File: src/rtl/sipo_piso_master_pkg.sv
// Shared configuration for the serial register-access link: default widths,
// slave memory depth and the frame FSM state encoding.
package sipo_piso_master_pkg;

  localparam int DEF_REG_WIDTH  = 32;
  localparam int MEM_DEPTH      = 10;
  localparam int DEF_ADDR_WIDTH = $clog2(MEM_DEPTH);
  localparam int DEF_TURNAROUND = 2;

  typedef enum logic [2:0] {
    IDLE,
    STROBE,
    SHIFT_OUT,
    TURN,
    SHIFT_IN,
    DONE
  } state_e;

  // Bit counter must reach the longest frame phase (data + address bits).
  function automatic int cnt_width(input int reg_w, input int addr_w);
    return $clog2(reg_w + addr_w + 1);
  endfunction

endpackage

File: src/rtl/serial_shift_reg.sv
// Parallel-load, LSB-first shifter shared by the transmit and receive phases;
// serial input enters at the MSB end so received words land in the top bits.
module serial_shift_reg #(
  parameter int WIDTH    = 36,
  parameter int RX_WIDTH = 32
) (
  input  logic                clk,
  input  logic                load,
  input  logic [WIDTH-1:0]    load_data,
  input  logic                shift_en,
  input  logic                ser_in,
  output logic                ser_out,
  output logic [RX_WIDTH-1:0] rx_next
);

  logic [WIDTH-1:0] sh_q;

  always_ff @(posedge clk) begin
    if (load) begin
      sh_q <= load_data;
    end else if (shift_en) begin
      sh_q <= {ser_in, sh_q[WIDTH-1:1]};
    end
  end

  assign ser_out = sh_q[0];

  // Received word as it will stand after the current shift, so the final
  // sample can be committed on the same edge it is taken.
  assign rx_next = {ser_in, sh_q[WIDTH-1:WIDTH-RX_WIDTH+1]};

endmodule

File: src/rtl/sipo_piso_master.sv
// Serial register-access initiator: turns one parallel read/write request into
// a strobe/wr_en/din frame and collects the returned dout stream for reads.
module sipo_piso_master
  import sipo_piso_master_pkg::*;
#(
  parameter int REG_WIDTH  = DEF_REG_WIDTH,
  parameter int ADDR_WIDTH = DEF_ADDR_WIDTH,
  parameter int TURNAROUND = DEF_TURNAROUND
) (
  input  logic                  clk,
  input  logic                  rst,
  input  logic                  req_valid,
  output logic                  req_ready,
  input  logic                  req_write,
  input  logic [ADDR_WIDTH-1:0] req_addr,
  input  logic [REG_WIDTH-1:0]  req_wdata,
  output logic                  rsp_valid,
  output logic                  rsp_write,
  output logic [REG_WIDTH-1:0]  rsp_rdata,
  output logic                  busy,
  output logic                  ser_strobe,
  output logic                  ser_wr_en,
  output logic                  ser_din,
  input  logic                  ser_dout
);

  localparam int SH_W  = REG_WIDTH + ADDR_WIDTH;
  localparam int CNT_W = cnt_width(REG_WIDTH, ADDR_WIDTH);

  localparam logic [CNT_W-1:0] WR_LAST   = CNT_W'(SH_W - 1);
  localparam logic [CNT_W-1:0] RD_LAST   = CNT_W'(ADDR_WIDTH - 1);
  localparam logic [CNT_W-1:0] TURN_LAST = CNT_W'((TURNAROUND > 0) ? TURNAROUND - 1 : 0);
  localparam logic [CNT_W-1:0] IN_LAST   = CNT_W'(REG_WIDTH - 1);

  state_e               state_q, state_d;
  logic [CNT_W-1:0]     cnt_q, cnt_d;
  logic                 wr_q, wr_d;
  logic                 accept;
  logic [SH_W-1:0]      load_data;
  logic                 sh_load, sh_shift, sh_in, sh_out;
  logic [REG_WIDTH-1:0] rx_next;
  logic                 ready_d, valid_d, rwrite_d, busy_d;
  logic                 strobe_d, wren_d, din_d, rdata_upd;

  assign accept = (state_q == IDLE) && req_ready && req_valid;

  // Write frames carry data then address; read frames carry address only.
  assign load_data = req_write ? {req_addr, req_wdata}
                               : {{REG_WIDTH{1'b0}}, req_addr};

  serial_shift_reg #(
    .WIDTH    (SH_W),
    .RX_WIDTH (REG_WIDTH)
  ) u_shift (
    .clk       (clk),
    .load      (sh_load),
    .load_data (load_data),
    .shift_en  (sh_shift),
    .ser_in    (sh_in),
    .ser_out   (sh_out),
    .rx_next   (rx_next)
  );

  always_comb begin
    state_d = state_q;
    case (state_q)
      IDLE:      if (accept) state_d = STROBE;
      STROBE:    state_d = SHIFT_OUT;
      SHIFT_OUT: begin
        if (cnt_q == (wr_q ? WR_LAST : RD_LAST)) begin
          if (wr_q) begin
            state_d = DONE;
          end else if (TURNAROUND > 0) begin
            state_d = TURN;
          end else begin
            state_d = SHIFT_IN;
          end
        end
      end
      TURN:      if (cnt_q == TURN_LAST) state_d = SHIFT_IN;
      SHIFT_IN:  if (cnt_q == IN_LAST) state_d = DONE;
      DONE:      state_d = IDLE;
      default:   state_d = IDLE;
    endcase
  end

  // Outputs are computed from the next state so every output is a flop that
  // lines up with the state it describes.
  always_comb begin
    cnt_d     = '0;
    wr_d      = accept ? req_write : wr_q;
    strobe_d  = (state_d == STROBE);
    wren_d    = wr_d && ((state_d == STROBE) || (state_d == SHIFT_OUT));
    din_d     = (state_d == SHIFT_OUT) && sh_out;
    busy_d    = (state_d != IDLE);
    ready_d   = (state_d == IDLE);
    valid_d   = (state_d == DONE);
    rwrite_d  = (state_d == DONE) && wr_q;
    rdata_upd = (state_q == SHIFT_IN) && (state_d == DONE);
    sh_load   = accept;
    sh_shift  = (state_d == SHIFT_OUT) || (state_q == SHIFT_IN);
    sh_in     = (state_q == SHIFT_IN) && ser_dout;
    if ((state_d == state_q) &&
        ((state_q == SHIFT_OUT) || (state_q == TURN) || (state_q == SHIFT_IN))) begin
      cnt_d = cnt_q + 1'b1;
    end
  end

  always_ff @(posedge clk) begin
    if (rst) begin
      state_q    <= IDLE;
      cnt_q      <= '0;
      wr_q       <= 1'b0;
      req_ready  <= 1'b0;
      rsp_valid  <= 1'b0;
      rsp_write  <= 1'b0;
      rsp_rdata  <= '0;
      busy       <= 1'b0;
      ser_strobe <= 1'b0;
      ser_wr_en  <= 1'b0;
      ser_din    <= 1'b0;
    end else begin
      state_q    <= state_d;
      cnt_q      <= cnt_d;
      wr_q       <= wr_d;
      req_ready  <= ready_d;
      rsp_valid  <= valid_d;
      rsp_write  <= rwrite_d;
      busy       <= busy_d;
      ser_strobe <= strobe_d;
      ser_wr_en  <= wren_d;
      ser_din    <= din_d;
      if (rdata_upd) begin
        rsp_rdata <= rx_next;
      end
    end
  end

endmodule

File: config.mk
export PLATFORM = ihp-sg13g2
export DESIGN_NAME = sipo_piso_master
export DESIGN_NICKNAME = d
export VERILOG_FILES = /design/src/rtl/sipo_piso_master_pkg.sv /design/src/rtl/serial_shift_reg.sv /design/src/rtl/sipo_piso_master.sv
export SDC_FILE = /design/constraint.sdc
export NUM_CORES = 1
export LEC_CHECK = 0
export ABC_AREA = 1
export BUFFER_PORTS_ARGS = -buffer_cell sg13g2_buf_2
export CAP_MARGIN = 20
export CORE_ASPECT_RATIO = 1.75
export CORE_UTILIZATION = 50
export CTS_BUF_LIST = sg13g2_buf_4 sg13g2_buf_8
export DETAILED_ROUTE_END_ITERATION = 16
export HOLD_SLACK_MARGIN = 0.03
export PLACE_DENSITY_LB_ADDON = 0.05
export SETUP_SLACK_MARGIN = 0.5
export SLEW_MARGIN = 20
export SYNTH_ARGS = -nofsm -noshare
export SYNTH_HDL_FRONTEND = slang
export SYNTH_SLANG_ARGS = --single-unit
export TNS_END_PERCENT = 5
File: constraint.sdc
create_clock -name clk -period 1.15 [get_ports clk]
set_clock_uncertainty 0.05 [all_clocks]
set_input_delay 0.23 -clock clk [delete_from_list [all_inputs] [get_ports clk]]
set_output_delay 0.23 -clock clk [all_outputs]
set_load 0.02 [all_outputs]
==> run metrics, run 1 <==
die area 25000 um2; WHS 0.144 ns; antenna violations before repair 0; max_slew headroom 92.0%; vias in the first global route 4067; Synth cell types 28; Layout Nets 770; # port buffers 79; Worst setup EP type register; max-slew violations 0; io pins 80; synthesis-to-finish area growth 45.6%; Pwr Total 0.00824 W; design area 10900 um2; Max-cap violations 0; share of layout cells above drive strength 1 31.5%; PD cells 759 nW/um2; grt ovf 0; global-route wire length before repair 25700 um; routability cong. 0.490; number of remaining DRC errors 0; cts bufs inserted 17; CTS Hold Bufs 0; Seq/Total Area, Yosys 55.8%; DR vias/cell 5.31; Tot GR Track Use 9.22%; top cell type's share of synthesized area 55.8%; failing checks max-fanout violations, negative setup slack; Clock transition at path regs 0.03 ns; dpl cell area 9550 um2; count leader, synth nand2_1; Post-synth top cells nand2_1, dfrbpq_1, o21ai_1; CTS tree done; Die Ht 197 um; initial core utilization 51.2%; hpwl dp 12200 um; Worst-Skew Late Latency 0.23 ns; final critical-path setup slack -0.295 ns; DR vias 3940; setup_tns -14.53 ns; Leakage 319 nW; num tapcells 0; Worst Setup Start Kind register; endpoint arrival time on the critical path 1.51 ns; WL per Instance 21.7 um; fin util 74.6%; Cell Area, Synth 7460 um2; Max rail drop VDD 0.0122 V; RSZ-0062 raised after global routing true; first-pass iteration count of the detailed router 4; post-route ant nets 0; number of H-tree levels 4; largest area contributor in the netlist dfrbpq_1; CTS Sinks 85; worst min path class in -> reg; Hold Vio Cnt, Final 0; yosys synthesis warning count 1; Final setup viols 80; area of the core 14600 um2; DR iter-0 viols 279; Tmin final 1.45 ns; Peak Freq 692 MHz; Antenna Cells 0; Max Buffers Root-to-Sink 2; CP max FO 8; max-fanout violation count 1; critical path class reg -> reg; Post-Syn Instances 474; cell row count 42; chip width 127 um; Final Cycle Share 126%; Synth Flop Type dfrbpq_1; register bit count reported by yosys 85; Slew @ Worst Pin 0.200 ns; ranking of synthesized cells by area dfrbpq_1, nand2_1, o21ai_1, nand4_1, a21oi_1; syn_area_per_cell 15.7 um2; Root Buffer buf_8; Crit path required time 1.21 ns; drt total wl 16100 um; largest net degree at the start of global routing 17; status complete, but fails checks
## layout make-up
class | count | area [um2]
flip-flops and latches | 85 | 4210
fillers | 658 | 3700
multi-input cells | 307 | 2910
repair buffers | 187 | 2370
tie cells | 85 | 617
clock buffers | 17 | 401
inverters | 46 | 263
clock inverters | 15 | 81.6
## cell families (layout without fill, tap and decap cells)
| group | count (synthesis) | count (layout) | share of synthesized area [%] |
|---|---|---|---|
| other cells | 1 | 85 | 0.0973 |
| simple gates | 198 | 198 | 22.5 |
| buf+inv | 81 | 265 | 7.69 |
| xor+xnor | 3 | 3 | 0.584 |
| mux | 3 | 3 | 0.730 |
| flops | 85 | 85 | 55.8 |
| compound gates | 103 | 103 | 12.6 |
## routing by layer
metal   vias up  routed length (um)  global-route usage [%]
Metal5        -                   0                       0
Metal1     2096                   -                       -
Metal3      100                5960                    12.4
Metal4        0                 573                   0.128
Metal2     1744                9540                    25.7
## worst paths after layout
check,end,slack [ns],start,cells after the start
min reg2reg,u_shift.sh_q[9],0.25,u_shift.sh_q[9],2
max reg2reg,u_shift.sh_q[19],-0.30,cnt_q[3],12
max,u_shift.sh_q[19],-0.30,cnt_q[3],12
min,rsp_rdata[31],0.14,ser_dout,3
## where the power goes
group | switching, W | internal, W
clock | 0.000797 | 0.00112
sequential | 0.000187 | 0.00474
combinational | 0.000747 | 0.000646
total | 0.00173 | 0.00651
## what timing repair did
item                       4_1_cts  5_1_grt
setup buffers                    5        1
pin swaps                        5        8
setup endpoints to repair      124      124
resized for setup               89       33
## per-stage QoR
step           worst slack [ns]  std cells
2_1_floorplan           -0.0482        558
4_1_cts                  -0.216        741
6_report                 -0.295        742
3_3_place_gp             -0.210        704
5_1_grt                  -0.403        742
3_5_place_dp             -0.273        704
## cells in the final DEF, fill, tap and decap left out, types with 35 or more instances in the layout
cell type / n
buf_2: 72
o21ai_1: 66
buf_8: 67
nand2_1: 72
a21oi_1: 35
nand2_2: 43
inv_1: 56
dfrbpq_1: 60
buf_1: 56
nand4_1: 37
tiehi: 85
## worst max-delay path: stages (launching register included)
cell	delay, ns
dfrbpq_2	0.19
nor3_2	0.12
buf_1	0.11
nand2_2	0.07
a21oi_2	0.08
nand2_2	0.07
nor2_2	0.10
nand2_2	0.13
nand3_1	0.10
buf_4	0.14
buf_8	0.09
nand2_1	0.06
nand2_1	0.04
## state kept, by name, summed over array words and instances (netlist names)
name	count
ser_din	1
state_q	3
rsp_rdata	32
busy	1
ser_wr_en	1
wr_q	1
u_shift.sh_q	36
req_ready	1
cnt_q	6
rsp_write	1
ser_strobe	1
rsp_valid	1
No activity file was read; power rests on OpenSTA's default activity.
==> inputs of run 2 (changes only) <==
--- a/config.mk
+++ b/config.mk
@@ -8,11 +8,11 @@
 export ABC_AREA = 1
 export BUFFER_PORTS_ARGS = -buffer_cell sg13g2_buf_2
 export CAP_MARGIN = 20
-export CORE_ASPECT_RATIO = 1.75
+export CORE_ASPECT_RATIO = 0.6
 export CORE_UTILIZATION = 50
 export CTS_BUF_LIST = sg13g2_buf_4 sg13g2_buf_8
 export DETAILED_ROUTE_END_ITERATION = 16
-export HOLD_SLACK_MARGIN = 0.03
+export HOLD_SLACK_MARGIN = 0.15
 export PLACE_DENSITY_LB_ADDON = 0.05
 export SETUP_SLACK_MARGIN = 0.5
 export SLEW_MARGIN = 20
==> run metrics, run 2 (synthesis results as in run 1) <==
status complete, but fails checks; failing checks max-fanout violations, negative setup slack; number of H-tree levels 4; CP Cell Sequence nand2_2 -> nor2b_2 -> nand2_2 -> buf_1 -> buf_1 -> buf_1 -> buf_1 -> buf_1 -> buf_1 -> buf_1 -> buf_1 -> nor2_2 -> xnor2_1 -> nor3_1; # port buffers 79; hpwl dp 12400 um; area of the core 14200 um2; Most common cell on crit path buf_1; CTS Sinks 85; family with the most delay on the worst path buffers and inverters; max-slew violations 0; share of layout cells above drive strength 1 29.3%; drt total wl 16500 um; vias in the first global route 4045; CP max stage cell dfrbpq_2; Root Buffer buf_8; setup_tns -12.36 ns; global-route wire length before repair 25400 um; Worst-Skew Late Latency 0.23 ns; Worst setup EP type register; fin util 76.0%; initial core utilization 52.4%; DR vias 3943; R2R Path Start cnt_q[0]; commonest cells after routing, fill and taps aside tiehi, nand2_1, buf_2; synthesis-to-finish area growth 45.0%; post-placement cell count 695; worst min path class in -> reg; most common cell after layout, fill and taps aside tiehi; Pwr Total 0.00818 W; Worst Setup Start Kind register; critical path buffer and inverter count 8; WL per Instance 22.1 um; max-fanout violation count 1; chip width 193 um; RSZ-0062 raised after global routing true; first-pass iteration count of the detailed router 4; WL Metal3 7780 um; CTS tree done; Clock transition at path regs 0.03 ns; Final setup viols 80; endpoint arrival time on the critical path 1.45 ns; Slew @ Worst Pin 0.207 ns; Metal4 routed wirelength 391 um; grt ovf 0; io pins 80; die area 25000 um2; DRT Metal2 WL 8380 um; post-route ant nets 0; max_slew headroom 91.8%; Leakage 305 nW; top flop regs u_shift.sh_q x36, rsp_rdata x32, cnt_q x6; PD cells 756 nW/um2; Layout Nets 778; Max-cap violations 0; antenna violations before repair 0; non-filler cells, final 750; Die Ht 130 um; CP max stage delay 0.20 ns; Biggest register u_shift.sh_q; num tapcells 0; Tmin final 1.40 ns; CP max FO 3; final critical-path setup slack -0.246 ns; Tot GR Track Use 9.00%; HP Start ser_dout; Final Cycle Share 121%; max reg flops 36; number of remaining DRC errors 0; DR vias/cell 5.26; Max Buffers Root-to-Sink 2; DR iter-0 viols 209; Antenna Cells 0; Max rail drop VDD 0.0186 V; cell row count 24; Hold Vio Cnt, Final 0; critical path class reg -> reg; Worst Setup SP cnt_q[0]; Crit path required time 1.20 ns; routability cong. 0.509; Peak Freq 716 MHz; cts bufs inserted 17; largest net degree at the start of global routing 17
==> run 2: stage by stage <==
stage / cell area, um2 / hold WS (ns) / setup WS, ns
after floorplan: 8140 / 0.214 / -0.0482
after global placement: 9470 / 0.238 / -0.225
after detailed placement: 9470 / 0.242 / -0.226
after CTS: 10600 / 0.135 / -0.205
after global routing: 10800 / 0.161 / -0.336
final: 10800 / 0.145 / -0.246
==> run 2: path summary, 6_finish.rpt <==
check	end	slack, ns	depth (start not counted)
max	cnt_q[5]	-0.25	14
min	rsp_rdata[31]	0.15	3
max reg2reg	cnt_q[5]	-0.25	14
min reg2reg	u_shift.sh_q[17]	0.25	2
==> run 2: routing by layer <==
metal	vias up	GRT usage (%)	part of all wire, %
Metal5	-	0	0
Metal4	0	0.242	2.4
Metal3	80	15.1	47
Metal2	1758	21.3	51
Metal1	2105	-	-
==> run 2: layout make-up <==
type,instances,area (um2)
tie cells,85,617
multi-input cells,307,2900
repair buffers,195,2350
fillers,607,3420
clock inverters,15,81.6
clock buffers,17,401
flip-flops and latches,85,4210
inverters,46,258
==> run 2: report_power, final <==
group	internal [W]	switching (W)	total [W]
clock network	0.00112	0.000824	0.00194
logic	0.000580	0.000703	0.00128
registers	0.00474	0.000208	0.00495
total	0.00644	0.00174	0.00818
==> run 2: tightest hold or removal path, stage by stage <==
cell	delay (ns)
buf_2	0.06
nand3_1	0.04
a21oi_1	0.05
==> run 2: what timing repair did <==
action,4_1_cts,5_1_grt
endpoints found under the hold margin,1,0
setup buffers,17,6
resized for setup,71,39
setup endpoints to repair,124,124
pin swaps,3,6
